<file path="config.mk">
export PLATFORM = asap7
export DESIGN_NAME = armleocpu_ptw_multilevel_flat
export DESIGN_NICKNAME = d
export VERILOG_FILES = /design/src/rtl/armleocpu_ptw_multilevel_if.sv /design/src/rtl/armleocpu_ptw_multilevel.sv /design/src/flat_wrapper.sv
export SDC_FILE = /design/constraint.sdc
export NUM_CORES = 1
export LEC_CHECK = 0
export BUFFER_PORTS_ARGS = -buffer_cell BUFx2_ASAP7_75t_R
export CAP_MARGIN = 25
export CORE_ASPECT_RATIO = 0.9
export CORE_UTILIZATION = 49
export CORNER = BC
export DETAILED_ROUTE_END_ITERATION = 8
export PLACE_DENSITY_LB_ADDON = 0.1
export SYNTH_ARGS = -nofsm -noshare
export SYNTH_HDL_FRONTEND = slang
export SYNTH_SLANG_ARGS = --single-unit
</file>
<file path="constraint.sdc">
# times in ps, capacitances in fF
create_clock -name clk -period 181 [get_ports clk]
set_input_delay 27.15 -clock clk [delete_from_list [all_inputs] [get_ports clk]]
set_output_delay 27.15 -clock clk [all_outputs]
set_load 10 [all_outputs]
</file>
<file path="src/rtl/armleocpu_ptw_multilevel_if.sv">
// Read-only memory port between the page table walker (master) and the cache/bus arbiter (slave).
interface armleocpu_ptw_multilevel_if #(
    parameter int PA_W  = 34,
    parameter int PTE_W = 32
);
    logic [PA_W-1:0]  m_address;
    logic             m_read;
    logic             m_waitrequest;
    logic             m_readdatavalid;
    logic [PTE_W-1:0] m_readdata;
    logic             m_response;

    modport master (
        output m_address, m_read,
        input  m_waitrequest, m_readdatavalid, m_readdata, m_response
    );

    modport slave (
        input  m_address, m_read,
        output m_waitrequest, m_readdatavalid, m_readdata, m_response
    );
endinterface

</file>
<file path="src/rtl/armleocpu_ptw_multilevel.sv">
// Multilevel RISC-V style page table walker over one read-only memory port.
// Optional feature: define ARMLEOCPU_PTW_AD_CHECK_EN to pagefault on leaf PTEs with A=0.
module armleocpu_ptw_multilevel #(
    parameter int LEVELS = 2,
    parameter int VPN_W  = 10,
    parameter int PTE_W  = 32,
    parameter int PPN_W  = 22,
    parameter int PA_W   = 34,
    localparam int VA_W  = 12 + LEVELS * VPN_W
) (
    input  logic                     clk,
    input  logic                     async_rst_n,
    input  logic                     resolve_request,
    input  logic [VA_W-1:0]          resolve_virtual_address,
    input  logic                     satp_mode,
    input  logic [PPN_W-1:0]         satp_ppn,
    output logic                     resolve_done,
    output logic                     resolve_pagefault,
    output logic                     resolve_accessfault,
    output logic [PA_W-1:0]          resolve_physical_address,
    output logic [7:0]               resolve_access_bits,
    armleocpu_ptw_multilevel_if.master mem
);
    localparam int PTE_B  = PTE_W / 8;
    localparam int LVL_W  = (LEVELS > 1) ? $clog2(LEVELS) : 1;
    localparam int WIDE_W = PA_W + PPN_W + VA_W + 16;

    typedef enum logic [1:0] {IDLE, ISSUE, WAIT, DONE} state_t;

    state_t            state;
    logic [LVL_W-1:0]  level;
    logic [VA_W-1:0]   va_q;

    logic [PPN_W-1:0]  pte_ppn;
    logic [PPN_W-1:0]  low_mask;
    logic [VA_W-1:0]   va_mask;
    logic              pte_v, pte_r, pte_w, pte_x, pte_a, pte_leaf;
    logic              page_fault, descend;
    logic [WIDE_W-1:0] pa_wide, va_wide;
    logic [PA_W-1:0]   leaf_pa, bare_pa;
    logic              unused_pte_bits;

    // Byte address of the PTE selected by VPN[lvl] inside the table at ppn.
    function automatic logic [PA_W-1:0] pte_address(input logic [PPN_W-1:0] ppn,
                                                    input logic [VA_W-1:0]  va,
                                                    input logic [LVL_W-1:0] lvl);
        logic [WIDE_W-1:0] sum;
        sum = (WIDE_W'(ppn) << 12)
            + WIDE_W'(va[12 + int'(lvl) * VPN_W +: VPN_W]) * WIDE_W'(PTE_B);
        return sum[PA_W-1:0];
    endfunction

    assign unused_pte_bits = ^mem.m_readdata;

    always_comb begin
        // NOTE: every signal gets a default before any condition, so no path infers a latch.
        pte_ppn    = mem.m_readdata[PPN_W+9:10];
        pte_v      = mem.m_readdata[0];
        pte_r      = mem.m_readdata[1];
        pte_w      = mem.m_readdata[2];
        pte_x      = mem.m_readdata[3];
        pte_a      = mem.m_readdata[6];
        pte_leaf   = pte_r | pte_x;
        low_mask   = '0;
        va_mask    = '0;
        page_fault = 1'b0;
        descend    = 1'b0;

        // Superpage: PPN fields below the current level come from the VA instead.
        for (int i = 0; i < PPN_W; i++) low_mask[i] = (i < int'(level) * VPN_W);
        for (int i = 0; i < VA_W; i++)  va_mask[i]  = (i < 12 + int'(level) * VPN_W);

        if (!pte_v || (pte_w && !pte_r)) page_fault = 1'b1;
        else if (pte_leaf && (|(pte_ppn & low_mask))) page_fault = 1'b1;
`ifdef ARMLEOCPU_PTW_AD_CHECK_EN
        else if (pte_leaf && !pte_a) page_fault = 1'b1;
`endif
        else if (!pte_leaf) begin
            if (level == '0) page_fault = 1'b1;
            else             descend    = 1'b1;
        end

        pa_wide = (WIDE_W'(pte_ppn & ~low_mask) << 12) | WIDE_W'(va_q & va_mask);
        leaf_pa = pa_wide[PA_W-1:0];
        va_wide = WIDE_W'(resolve_virtual_address);
        bare_pa = va_wide[PA_W-1:0];
    end

    // NOTE: non-blocking assignments so every register updates from pre-edge values.
    always_ff @(posedge clk or negedge async_rst_n) begin
        if (!async_rst_n) begin
            state                    <= IDLE;
            level                    <= '0;
            va_q                     <= '0;
            mem.m_read               <= 1'b0;
            mem.m_address            <= '0;
            resolve_done             <= 1'b0;
            resolve_pagefault        <= 1'b0;
            resolve_accessfault      <= 1'b0;
            resolve_physical_address <= '0;
            resolve_access_bits      <= '0;
        end else begin
            case (state)
                IDLE: begin
                    if (resolve_request) begin
                        va_q  <= resolve_virtual_address;
                        level <= LVL_W'(LEVELS - 1);
                        if (!satp_mode) begin
                            resolve_pagefault        <= 1'b0;
                            resolve_accessfault      <= 1'b0;
                            resolve_physical_address <= bare_pa;
                            resolve_access_bits      <= '0;
                            resolve_done             <= 1'b1;
                            state                    <= DONE;
                        end else begin
                            mem.m_read    <= 1'b1;
                            mem.m_address <= pte_address(satp_ppn, resolve_virtual_address,
                                                         LVL_W'(LEVELS - 1));
                            state         <= ISSUE;
                        end
                    end
                end
                ISSUE: begin
                    if (!mem.m_waitrequest) begin
                        mem.m_read <= 1'b0;
                        state      <= WAIT;
                    end
                end
                WAIT: begin
                    if (mem.m_readdatavalid) begin
                        resolve_access_bits <= mem.m_readdata[7:0];
                        if (mem.m_response) begin
                            resolve_accessfault      <= 1'b1;
                            resolve_pagefault        <= 1'b0;
                            resolve_physical_address <= '0;
                            resolve_done             <= 1'b1;
                            state                    <= DONE;
                        end else if (descend) begin
                            level         <= level - 1'b1;
                            mem.m_read    <= 1'b1;
                            mem.m_address <= pte_address(pte_ppn, va_q, level - 1'b1);
                            state         <= ISSUE;
                        end else begin
                            resolve_accessfault      <= 1'b0;
                            resolve_pagefault        <= page_fault;
                            resolve_physical_address <= page_fault ? '0 : leaf_pa;
                            resolve_done             <= 1'b1;
                            state                    <= DONE;
                        end
                    end
                end
                DONE: begin
                    resolve_done <= 1'b0;
                    state        <= IDLE;
                end
                default: state <= IDLE;
            endcase
        end
    end
endmodule

</file>
<file path="src/flat_wrapper.sv">
// flat-port wrapper written by rule: the top's interface ports become plain ports
module armleocpu_ptw_multilevel_flat 
#(
    parameter int LEVELS = 2,
    parameter int VPN_W  = 10,
    parameter int PTE_W  = 32,
    parameter int PPN_W  = 22,
    parameter int PA_W   = 34,
    localparam int VA_W  = 12 + LEVELS * VPN_W
)
  (clk, async_rst_n, resolve_request, resolve_virtual_address, satp_mode, satp_ppn, resolve_done, resolve_pagefault, resolve_accessfault, resolve_physical_address, resolve_access_bits, mem_m_address, mem_m_read, mem_m_waitrequest, mem_m_readdatavalid, mem_m_readdata, mem_m_response);
  armleocpu_ptw_multilevel_if #(.PA_W(PA_W), .PTE_W(PTE_W)) mem_i ();
  input  logic clk;
  input  logic async_rst_n;
  input  logic resolve_request;
  input  logic [VA_W-1:0] resolve_virtual_address;
  input  logic satp_mode;
  input  logic [PPN_W-1:0] satp_ppn;
  output logic resolve_done;
  output logic resolve_pagefault;
  output logic resolve_accessfault;
  output logic [PA_W-1:0] resolve_physical_address;
  output logic [7:0] resolve_access_bits;
  output wire logic [$bits(mem_i.m_address)-1:0] mem_m_address;
  output wire logic [$bits(mem_i.m_read)-1:0] mem_m_read;
  input wire logic [$bits(mem_i.m_waitrequest)-1:0] mem_m_waitrequest;
  input wire logic [$bits(mem_i.m_readdatavalid)-1:0] mem_m_readdatavalid;
  input wire logic [$bits(mem_i.m_readdata)-1:0] mem_m_readdata;
  input wire logic [$bits(mem_i.m_response)-1:0] mem_m_response;
  assign mem_m_address = mem_i.m_address;
  assign mem_m_read = mem_i.m_read;
  assign mem_i.m_waitrequest = mem_m_waitrequest;
  assign mem_i.m_readdatavalid = mem_m_readdatavalid;
  assign mem_i.m_readdata = mem_m_readdata;
  assign mem_i.m_response = mem_m_response;
  armleocpu_ptw_multilevel #(.LEVELS(LEVELS), .VPN_W(VPN_W), .PTE_W(PTE_W), .PPN_W(PPN_W), .PA_W(PA_W)) u_core (.clk(clk), .async_rst_n(async_rst_n), .resolve_request(resolve_request), .resolve_virtual_address(resolve_virtual_address), .satp_mode(satp_mode), .satp_ppn(satp_ppn), .resolve_done(resolve_done), .resolve_pagefault(resolve_pagefault), .resolve_accessfault(resolve_accessfault), .resolve_physical_address(resolve_physical_address), .resolve_access_bits(resolve_access_bits), .mem(mem_i));
endmodule
</file>
Yosys cells after proc, flatten, opt, wreduce, memory -nomap -nowiden:

Index checks and enable logic that the tools add are counted.

* reduce and logical (&&, ||, !) cells: 18
* order comparisons: 54
* $add $sub $neg: 5
* multiply operators: 2
* multiplexer cells: 60
* shifts and indexed selects: 1
* bitwise gates (word level): 6
* equality and inequality tests: 11

Operator list (number)
* $lt A6 B32 Y1 const A: 22
* $lt A5 B32 Y1 const A: 16
* $mux W34: 11
* $lt A4 B32 Y1 const A: 8
* $pmux W34 S2: 2
* $lt A3 B32 Y1 const A: 4
* $add A34 B12 Y34: 2
* $add A5 B32 Y32 const A: 2
* $lt A1 B32 Y1 const A: 2
* $lt A2 B32 Y1 const A: 2
* $and A22 B22 Y22: 2
* $or A34 B34 Y34: 1
* $and A32 B32 Y32: 1
* $shiftx A32 B32 Y10: 1
* $mux W1: 31
* $mux W8: 3
* $not A22 Y22: 1
* $reduce_or A22 Y1: 1
* $pmux W8 S2: 1
* $reduce_and A5 Y1: 3
* $mux W2: 6
* $ne A2 B2 Y1 const B: 6
* $mul A1 B3 Y4 const B: 2
* $pmux W2 S4: 1
* 19 further kinds: 26

* bits in registers: 115
* input port bits: 93

Logic depth before layout (Yosys ltp):

Gate-level depths: netlist of the first run.

* depth after elaboration: 12
* mapped depth: 7
* gate-level depth less buffers: 5

Worst setup path before layout of the first run:

No wires, ideal clock.

* path type: register to register
* from: register u_core.state[1]
* to: register u_core.resolve_physical_address[23]
* slack: -25.3 ps
* cell stages (with the launch flop): 8
* buffers on the path: 2
* arrival: 191.4 ps
* path through: DFFASRHQNx1 > BUFx6f > INVx4 > OR4x1 > AOI22x1 > AND4x2 > BUFx6f > AO221x2

* cells in the longest elaborated chain, start to end: 3
* elaborated cells between the ends (all ways): 9

Ends and longest elaborated chain
* start, declared: line armleocpu_ptw_multilevel.sv:30 `state_t state;`
* start signal, assigned: line armleocpu_ptw_multilevel.sv:92 `state <= IDLE;`
* start signal, assigned: line armleocpu_ptw_multilevel.sv:114 `state <= DONE;`
* start signal, assigned: line armleocpu_ptw_multilevel.sv:119 `state <= ISSUE;`
* $eq A2 B2 Y1 or $logic_not A2 Y1 (tied branches): line armleocpu_ptw_multilevel.sv:103 `case (state)`
* $ne A3 B3 Y1 (no source line) (tied with other cells)
* $reduce_and A5 Y1 (no source line)
* end signal, assigned: line armleocpu_ptw_multilevel.sv:111 `resolve_physical_address <= bare_pa;`
* end signal, assigned: line armleocpu_ptw_multilevel.sv:146 `resolve_physical_address <= page_fault ? '0 : leaf_pa;`
* end, declared: line armleocpu_ptw_multilevel.sv:20 `output logic [PA_W-1:0] resolve_physical_address,`

Parallel ways exist; a longest one is shown, timed or not.
A chain may end at the register's enable or synchronous reset.

Worst setup path in the final report of the first run:

* from: register u_core.state[1]
* to: register u_core.resolve_physical_address[5]

Same word-level chain as after synthesis.

==> results.ini, run 1 <==
[timing]
setup_violations=101
final.setup.worst_slack_ps=-27.9
grt_setup_unrepaired=yes
achievable-frequency_ghz=4.79
period_utilization_pct=115
finalCriticalPeriod_ps=209
max_slew.worst_pin.slew_ps=65.0
maxSlewViolCount=0
finClkSkew_ps=4.00
worst_slew_margin_rel_pct=79.7
finalHoldViolations=0

[finish]
layout-area-overhead-vs-synth_pct=50.1
drive_gt1_share_pct=48.2
filler_cell_count=856
layout.nets=1148
diodes=0

[job]
max_cap_viol_count=0

[placed_design]
globalplace.congestion=0.589
dp_hpwl_um=1600
portBuffers=168
dp_slack_ps=-20.7

[route]
detail_route.wirelength_um=2310
drt_iter0_drc=242
via_per_inst=6.63
first_pass_iters=4
detail_route.drc_violations=0
detailroute.via_count=7672
ant_nets=0
wl_per_cell_um=2.00

[synthesis]
synthDominantAreaCellType=DFFASRHQNx1
ys_types=29
fraction_of_synthesis_flops_using_an_asynchronous_set_or_reset_pin_pct=100
synth_top_cells_by_count=113 x DFFASRHQNx1, 107 x INVx1, 98 x AO21x1
ys_warn_count=1
yosysTopAreaCellShare_pct=50.8
post_synthesis_instance_total=597
netlist_area_um2=84.2
synth.area.top_cells=DFFASRHQNx1 51%, AO21x1 10%, INVx1 5.6%
yosysMostFrequentCell=DFFASRHQNx1
synth.avg_cell_area_um2=0.141
synth-seq-area-share_pct=50.8
ys_seq_elements=113
synth-main-ff-cell=DFFASRHQNx1

[worst_hold_path]
holdCritPathClass=in -> reg

[floorplan]
die-width_um=15.8
die_h_um=14.4
fp-row-count=45
floorplan.die_area_um2=228
placeable_core_region_um2=167
initial_utilization_pct=50.4
io-pin-count=173

[critical_path]
cp_slowest_stage_delay_ps=42
worst-r2r-setup-slack_ps=-28
worstPathRequired_ps=227
critical_path.top_delay_family=simple AND/OR/NAND/NOR gates
critical_path_class=reg -> reg
critical_path_arrival_ps=254
startpoint_type=flip-flop
critical_path_buf_inv_count=3
timing.critical_path.cells=BUFx6f -> INVx5 -> OR4x1 -> AOI22x1 -> AND4x2 -> BUFx3 -> AO221x2
timing.critical_path.fanout_max=6
cell_type_of_the_slowest_stage_on_the_worst_timing_path=DFFASRHQNx1
worst_setup_path_end_kind=flip-flop

[power_and_ir_drop]
p_sw_share_pct=43.8
p_seq_share_pct=25.8
p_sw_w=0.00311
vdd_drop_max_v=0.0144
fin_total_pwr_w=0.00711
p_clk_share_pct=15.9
p_int_w=0.00400
leakagePower_nw=66.1
share_comb_of_total_power_pct=58.3
p_per_area_nw_per_um2=56200

[status]
status=complete, but fails checks
failed_checks=setup timing

[global_route]
number_of_global_route_vias_before_repair=7340
grt.overflow.total=0
all_layer_gr_usage_pct=12.3
largest_net_degree_at_the_start_of_global_routing=29
global_route_wire_length_before_repair_um=3610

[clocking]
clock_tree_from_tritoncts=done
cts-root-to-sink-buffers=2
clock-root-buffer=BUFx4
cts_inserted_buffers=17
number_of_sinks_on_the_clock_net=113
count_of_h_tree_levels_built_during_cts=4
clock_latency_ps=61
clkTransAtPathRegs_ps=10

power by group through the flow:
stage | clock (W) | combinational (W) | sequential (W)
4_1_cts | 0.00114 | 0.00397 | 0.00179
3_3_place_gp | 0 | 0.00371 | 0.00180
3_5_place_dp | 0 | 0.00374 | 0.00181
2_1_floorplan | 0 | 0.00302 | 0.00178
5_1_grt | 0.00118 | 0.00427 | 0.00185
6_report | 0.00113 | 0.00414 | 0.00183
final cells by class:
cell class	count	area [um^2]	area share (%)
tie cells	115	5.03	3.98
well taps	90	2.62	2.08
multi-input cells	330	35.0	27.7
flip-flops and latches	113	42.8	33.9
inverters	108	4.78	3.78
clock inverters	7	0.554	0.438
clock buffers	25	4.64	3.67
repair buffers	370	31.0	24.5
logic make-up (layout without fill, tap and decap cells):
kind of cell | count (synthesis) | count (layout) | share of synthesized area, %
buffers and inverters | 152 | 510 | 9.85
other | 2 | 115 | 0.104
and+or+nand+nor | 147 | 147 | 15.6
AOI/OAI and AO/OA | 183 | 183 | 23.6
DFF | 113 | 113 | 50.8
metrics by stage:
step	util (%)	std cells	setup TNS, ps	cell area [um^2]	hold slack (ps)
floorplan	-	710	-888	89.8	10.2
global placement	63.5	975	-802	106	38.0
detailed placement	63.5	975	-868	106	38.2
CTS	73.7	1153	-1451	123	0.237
global route	75.6	1158	-2158	126	0.126
finish	75.6	1158	-1891	126	2.02
per-layer routing:
layer	wire, um	global-route usage (%)
M4	304	3.82
M3	1140	24.8
M5	130	5.08
M6	0	0
M2	734	27.0
M7	0	0
cell usage in the layout, fill, tap and decap left out, types with 2 or more instances in the layout:
cell and count:
OAI21x1 2, AO32x1 9, OR3x1 3, AND4x2 2
NOR2x1 19, AND4x1 13, DFFASRHQNx1 113, BUFx2 301
INVx1 107, OA21x2 21, NAND2x2 2, AO222x2 9
BUFx8 2, TIEHIx1 113, INVx3 4, BUFx12 3
BUFx12f 6, AND2x2 22, BUFx10 16, BUFx6f 32
NOR2x2 27, AO21x1 98, AOI21x1 14, INVx4 3
BUFx3 32, TIELOx1 2, NAND2x1 27, AO22x2 3
OR4x1 5, AND2x4 2, AND3x1 24, BUFx4f 2
AO221x2 22
state kept, by name, summed over array words and instances (netlist names):
register / flops
u_core.mem.m_read: 1
u_core.mem.m_address: 32
u_core.resolve_pagefault: 1
u_core.state: 2
u_core.resolve_done: 1
u_core.resolve_accessfault: 1
u_core.va_q: 32
u_core.resolve_physical_address: 34
u_core.resolve_access_bits: 8
u_core.level: 1
worst paths after layout:
check	from	cells past startpoint	endpoint
max	u_core.state[1]$_DFFE_PN0P_	7	u_core.resolve_physical_address[5]$_DFFE_PN0P_
min	satp_ppn[16]	4	u_core.mem.m_address[28]$_DFFE_PN0P_
max reg2reg	u_core.state[1]$_DFFE_PN0P_	7	u_core.resolve_physical_address[5]$_DFFE_PN0P_
min reg2reg	u_core.resolve_pagefault$_DFFE_PN0P_	1	u_core.resolve_pagefault$_DFFE_PN0P_
max in group asynchronous	async_rst_n	4	u_core.va_q[20]$_DFFE_PN0P_
min in group asynchronous	async_rst_n	4	u_core.resolve_access_bits[3]$_DFFE_PN0P_
tightest hold or removal path: stages:
cell	delay [ps]
BUFx2	11
NAND2x1	8
AND4x1	22
AOI21x1	7
timing repair:
action                                  4_1_cts  5_1_grt
endpoints found under the hold margin       106        0
cloned                                        5        5
setup buffers                                11        1
endpoints found under the setup margin       73      103
hold buffers                                130        0
pin swaps                                    19       14
resized for setup                            26       48
Power figures use the tool's default switching activity.
==> run 2, diff against run 1 <==
--- a/config.mk
+++ b/config.mk
@@ -12,6 +12,7 @@
 export CORNER = BC
 export DETAILED_ROUTE_END_ITERATION = 8
 export PLACE_DENSITY_LB_ADDON = 0.1
+export SETUP_SLACK_MARGIN = 30.0
 export SYNTH_ARGS = -nofsm -noshare
 export SYNTH_HDL_FRONTEND = slang
 export SYNTH_SLANG_ARGS = --single-unit
==> results.ini, run 2 (synthesis gave the netlist of run 1 again) <==
[critical_path]
timing.rr.start=u_core.state[1]$_DFFE_PN0P_
critical_path_arrival_ps=252  ; -2 ps
endpoint=u_core.resolve_physical_address[6]$_DFFE_PN0P_
worst-r2r-setup-slack_ps=-26  ; +2 ps
worstPathRequired_ps=226  ; about the same
worst_setup_path_startpoint=u_core.state[1]$_DFFE_PN0P_
worst_setup_path_end_kind=flip-flop
crit-reg2reg-capture=u_core.resolve_physical_address[6]$_DFFE_PN0P_
critical_path_class=reg -> reg
startpoint_type=flip-flop
r2r_cells=7  ; unchanged
timing.critical_path.fanout_max=18  ; +12

[timing]
max_slew.worst_pin.slew_ps=145  ; +79.9 ps
finalCriticalPeriod_ps=207  ; -2.02 ps
grt_setup_unrepaired=yes
achievable-frequency_ghz=4.83  ; +0.98%
maxSlewViolCount=0  ; unchanged
period_utilization_pct=114  ; -1.1 points
setup_violations=78  ; -23%
worst_slew_margin_rel_pct=54.7  ; -25 points
finClkSkew_ps=2.83  ; -1.17 ps
finalHoldViolations=0  ; unchanged
worst_hold_slack_ps=2.44  ; +0.419 ps
final.setup.worst_slack_ps=-25.8  ; +2.02 ps

[route]
m4RoutedLength_um=323  ; +6.3%
detailroute.via_count=7889  ; +2.8%
highest_layer=M5
ant_nets=0  ; unchanged
wl_m2_um=759  ; +3.4%
via_per_inst=6.54  ; -1.3%
detailroute.wirelength.m3_um=1210  ; +5.6%
drt_iter0_drc=209  ; -14%
detail_route.drc_violations=0  ; unchanged
detail_route.wirelength_um=2420  ; +4.7%
wl_per_cell_um=2.01  ; +0.55%
first_pass_iters=6  ; +2

[placed_design]
dp_hpwl_um=1550  ; -2.9%
placedInstanceArea_um2=106  ; -0.14%
globalplace.congestion=0.561  ; -4.8%
portBuffers=168  ; unchanged
place_inst=976  ; +0.10%
dp_slack_ps=-18.7  ; +2.02 ps

[finish]
largest_register_ffs=34  ; unchanged
diodes=0  ; unchanged
registers.top_by_ff_count=u_core.resolve_physical_address
layout.cells.most_common_list=212 x BUFx2, 113 x DFFASRHQNx1, 113 x TIEHIx1
reg.largest.list=u_core.resolve_physical_address: 34 flops, u_core.mem.m_address: 32 flops, u_core.va_q: 32 flops
final_area_um2=135  ; +7.1%
layout-area-overhead-vs-synth_pct=60.8
stdcell_count=1206  ; +4.1%
layout.nets=1196  ; +4.2%
final_common_cell=BUFx2
drive_gt1_share_pct=52.4  ; +4.2 points

[clocking]
clock_tree_from_tritoncts=done
count_of_h_tree_levels_built_during_cts=4  ; unchanged
cts_inserted_buffers=17  ; unchanged
clock-root-buffer=BUFx4
cts-root-to-sink-buffers=2  ; unchanged
clock_latency_ps=60  ; -2 ps
number_of_sinks_on_the_clock_net=113  ; unchanged
clkTransAtPathRegs_ps=11  ; about the same

[global_route]
largest_net_degree_at_the_start_of_global_routing=74  ; +160%
global_route_wire_length_before_repair_um=3750  ; +3.9%
all_layer_gr_usage_pct=12.8  ; +0.48 points
number_of_global_route_vias_before_repair=7415  ; +1.0%
grt.overflow.total=0  ; unchanged

[floorplan]
io-pin-count=173  ; unchanged
placeable_core_region_um2=167  ; unchanged
floorplan.die_area_um2=228  ; unchanged
die_h_um=14.4  ; unchanged
fp-row-count=45  ; unchanged
initial_utilization_pct=50.4  ; unchanged
die-width_um=15.8  ; unchanged

[power_and_ir_drop]
vdd_drop_max_v=0.0164  ; +14%
p_per_area_nw_per_um2=58100  ; +3.4%
leakagePower_nw=76.4  ; +15%
fin_total_pwr_w=0.00787  ; +11%

[status]
status=complete, but fails checks
failed_checks=setup timing

[worst_hold_path]
holdCritPathClass=in -> reg

[job]
max_cap_viol_count=0  ; unchanged

-- run 2: per-layer routing --
metal	GRT usage, %	vias to the layer above
M4	3.98	127
M7	0	-
M1	-	2894
M2	28.2	4180
M6	0	0
M3	25.9	688
M5	4.90	0
-- run 2: worst max-delay path, stage by stage, from the launching register on --
cell	delay [ps]
DFFASRHQNx1	39
BUFx3	18
INVx5	5
OR4x1	30
AOI22x1	16
AND4x2	32
BUFx6f	18
AO221x2	26
-- run 2: layout make-up --
class                   instances  area (um^2)
flip-flops and latches        113         42.8
repair buffers                418         40.9
multi-input cells             330         33.5
fillers                       707         31.9
inverters                     108         5.45
tie cells                     115         5.03
clock buffers                  25         4.58
well taps                      90         2.62
clock inverters                 7        0.569
-- run 2: per-stage QoR --
stage,util (%),setup TNS (ps)
4_1_cts,79.1,-950
6_report,81.0,-1291
3_3_place_gp,63.4,-878
2_1_floorplan,-,-887
3_5_place_dp,63.4,-1032
5_1_grt,81.0,-1481
-- run 2: power by group --
group	switching, W	internal [W]
clock network	0.000405	0.000710
logic	0.00259	0.00234
registers	0.000259	0.00156
total	0.00326	0.00462
-- run 2: what timing repair did --
item / CTS / global route
hold buffers: 119 / 0
setup buffers: 41 / 27
pin swaps: 3 / 5
resized for setup: 307 / 34
hold endpoints to repair: 201 / 0
endpoints found under the setup margin: 182 / 188
gates cloned: 11 / 0
-- run 2: worst min-delay path by stage --
stage                                         startpoint                              endpoint  slack [ps]  depth (start not counted)
detailed placement  u_core.resolve_pagefault$_DFFE_PN0P_  u_core.resolve_pagefault$_DFFE_PN0P_          39                          1
finish                                      satp_ppn[15]  u_core.mem.m_address[27]$_DFFE_PN0P_           2                          4
floorplan                                    async_rst_n              u_core.level$_DFFE_PN0P_          10                          0
CTS                                         satp_ppn[15]  u_core.mem.m_address[27]$_DFFE_PN0P_         0.9                          4
global placement    u_core.resolve_pagefault$_DFFE_PN0P_  u_core.resolve_pagefault$_DFFE_PN0P_          38                          1
global route                                satp_ppn[15]  u_core.mem.m_address[27]$_DFFE_PN0P_         0.9                          4
==> run 3, diff against run 2 <==
--- a/config.mk
+++ b/config.mk
@@ -6,12 +6,11 @@
 export NUM_CORES = 1
 export LEC_CHECK = 0
 export BUFFER_PORTS_ARGS = -buffer_cell BUFx2_ASAP7_75t_R
-export CAP_MARGIN = 25
 export CORE_ASPECT_RATIO = 0.9
 export CORE_UTILIZATION = 49
 export CORNER = BC
 export DETAILED_ROUTE_END_ITERATION = 8
-export PLACE_DENSITY_LB_ADDON = 0.1
+export PLACE_DENSITY = 0.84
 export SETUP_SLACK_MARGIN = 30.0
 export SYNTH_ARGS = -nofsm -noshare
 export SYNTH_HDL_FRONTEND = slang
==> results.ini, run 3 (synthesis gave the netlist of run 1 again) <==
[floorplan]
initial_utilization_pct=50.4  ; unchanged
io-pin-count=173  ; unchanged
floorplan.die_area_um2=228  ; unchanged
fp-row-count=45  ; unchanged
die_h_um=14.4  ; unchanged
placeable_core_region_um2=167  ; unchanged
die-width_um=15.8  ; unchanged

[timing]
max_slew.worst_pin.slew_ps=94.5  ; -50.4 ps
maxSlewViolCount=0  ; unchanged
finalHoldViolations=0  ; unchanged
final.setup.worst_slack_ps=-32.5  ; -6.63 ps
period_utilization_pct=118  ; +3.7 points
setup_violations=103  ; +32%
achievable-frequency_ghz=4.68  ; -3.1%
finalCriticalPeriod_ps=213  ; +6.63 ps
worst_hold_slack_ps=3.16  ; +0.715 ps
grt_setup_unrepaired=yes
worst_slew_margin_rel_pct=70.5  ; +16 points
finClkSkew_ps=3.54  ; +0.716 ps

[finish]
final_common_cell=BUFx2
diodes=0  ; unchanged
layout.cells.most_common_list=216 x BUFx2, 116 x BUFx6f, 113 x DFFASRHQNx1, 113 x TIEHIx1, 100 x BUFx3
final_area_um2=141  ; +3.9%
layout-area-overhead-vs-synth_pct=67.0
registers.top_by_ff_count=u_core.resolve_physical_address
largest_register_ffs=34  ; unchanged
layout.nets=1219  ; +1.9%
reg.largest.list=u_core.resolve_physical_address: 34 flops, u_core.mem.m_address: 32 flops, u_core.va_q: 32 flops
drive_gt1_share_pct=55.4  ; +2.9 points

[critical_path]
timing.rr.start=u_core.state[0]$_DFFE_PN0P_
r2r_cells=6  ; -1
crit_cells=6  ; -1
endpoint=u_core.resolve_physical_address[30]$_DFFE_PN0P_
worst_setup_path_end_kind=flip-flop
worst-r2r-setup-slack_ps=-32  ; -7 ps
timing.critical_path.cells=BUFx4f -> AND2x2 -> AOI22x1 -> AND4x2 -> BUFx6f -> AO221x2
startpoint_type=flip-flop
critical_path_class=reg -> reg
critical_path_arrival_ps=259  ; +7 ps
crit-reg2reg-capture=u_core.resolve_physical_address[30]$_DFFE_PN0P_
critical_path_buf_inv_count=2  ; -1
worst_setup_path_startpoint=u_core.state[0]$_DFFE_PN0P_
timing.critical_path.fanout_max=20  ; +2
cell_type_of_the_slowest_stage_on_the_worst_timing_path=DFFASRHQNx1
critical_path.top_delay_family=simple AND/OR/NAND/NOR gates
cp_slowest_stage_delay_ps=45  ; +7 ps
worstPathRequired_ps=227  ; about the same

[route]
ant_nets=0  ; unchanged
drt_iter0_drc=261  ; +25%
first_pass_iters=4  ; -2
wl_per_cell_um=2.46  ; +23%
detail_route.drc_violations=0  ; unchanged
detail_route.wirelength_um=3020  ; +25%
detailroute.via_count=8653  ; +9.7%
via_per_inst=7.05  ; +7.7%

[power_and_ir_drop]
leakagePower_nw=81.5  ; +6.7%
p_per_area_nw_per_um2=59900  ; +3.0%
vdd_drop_max_v=0.0164  ; +0.22%
fin_total_pwr_w=0.00843  ; +7.0%

[clocking]
number_of_sinks_on_the_clock_net=113  ; unchanged
clkTransAtPathRegs_ps=11  ; about the same
count_of_h_tree_levels_built_during_cts=4  ; unchanged
cts_inserted_buffers=17  ; unchanged
clock_tree_from_tritoncts=done
clock-root-buffer=BUFx4
clock_latency_ps=61  ; about the same
cts-root-to-sink-buffers=2  ; unchanged

[global_route]
all_layer_gr_usage_pct=14.9  ; +2.1 points
global_route_wire_length_before_repair_um=4220  ; +13%
grt.overflow.total=0  ; unchanged
largest_net_degree_at_the_start_of_global_routing=39  ; -47%
number_of_global_route_vias_before_repair=8018  ; +8.1%

[placed_design]
placedInstanceArea_um2=107  ; +0.49%
portBuffers=168  ; unchanged
globalplace.congestion=0.602  ; +7.4%
dp_hpwl_um=1600  ; +3.3%
dp_slack_ps=-23.4  ; -4.77 ps

[status]
status=complete, but fails checks
failed_checks=setup timing

[worst_hold_path]
holdCritPathClass=in -> reg

[job]
max_cap_viol_count=0  ; unchanged

-- run 3: cell count changes in the layout (fill, tap and decap cells not counted), moves of 6 or more --
cell and change:
BUFx3 +9, BUFx6f +6, INVx1 +6, INVx2 -6, NOR2x1 -30, NOR2x2 +30
-- run 3: layer usage --
metal  routed length (um)  vias up  part of all wire (%)  track usage [%]
M2                    813     4582                    27             30.7
M7                      0        -                     0                0
M4                    470      163                    16             5.30
M6                      3        0                 0.099                0
M5                    162        2                   5.4             5.56
M1                      -     2941                     -                -
M3                   1570      965                    52             31.2
-- run 3: how the worst min path moves through the flow --
stage	from	slack [ps]	to	cells after the start
finish	satp_ppn[15]	3	u_core.mem.m_address[27]$_DFFE_PN0P_	4
global route	mem_m_waitrequest	1	u_core.state[0]$_DFFE_PN0P_	4
CTS	satp_ppn[19]	0.3	u_core.mem.m_address[31]$_DFFE_PN0P_	4
detailed placement	async_rst_n	37	u_core.resolve_physical_address[33]$_DFFE_PN0P_	1
global placement	async_rst_n	38	u_core.mem.m_address[23]$_DFFE_PN0P_	1
floorplan	async_rst_n	10	u_core.level$_DFFE_PN0P_	0
-- run 3: per-stage QoR --
step,std cells,util (%),setup TNS (ps)
global placement,980,63.7,-982
finish,1228,84.1,-2108
detailed placement,980,63.7,-1162
floorplan,710,-,-887
global route,1228,84.1,-2398
CTS,1197,81.6,-1309
-- run 3: where the power goes --
part,switching (W),internal (W)
combinational,0.00275,0.00250
sequential,0.000323,0.00156
clock,0.000398,0.000886
-- run 3: what timing repair did --
item	in CTS	in global routing
endpoints found under the hold margin	104	3
pin swaps	39	10
hold buffers	122	1
setup buffers	48	29
endpoints found under the setup margin	185	191
resized for setup	337	39
gates cloned	16	1
-- run 3: final cells by class --
cell class	instances	area, um^2
Clock buffer	31	5.86
Fill cell	600	26.6
Inverter	108	5.37
Multi-Input combinational cell	331	35.5
Sequential cell	113	42.8
Tap cell	90	2.62
Tie cell	115	5.03
Timing Repair Buffer	440	43.5
-- run 3: worst min-delay path, delay by kind of cell --
| kind | cells | cell delay [ps] |
|---|---|---|
| buffers and inverters | 1 | 11 |
| AND/OR/NAND/NOR | 2 | 31 |
| AO/OA/AOI/OAI | 1 | 6 |
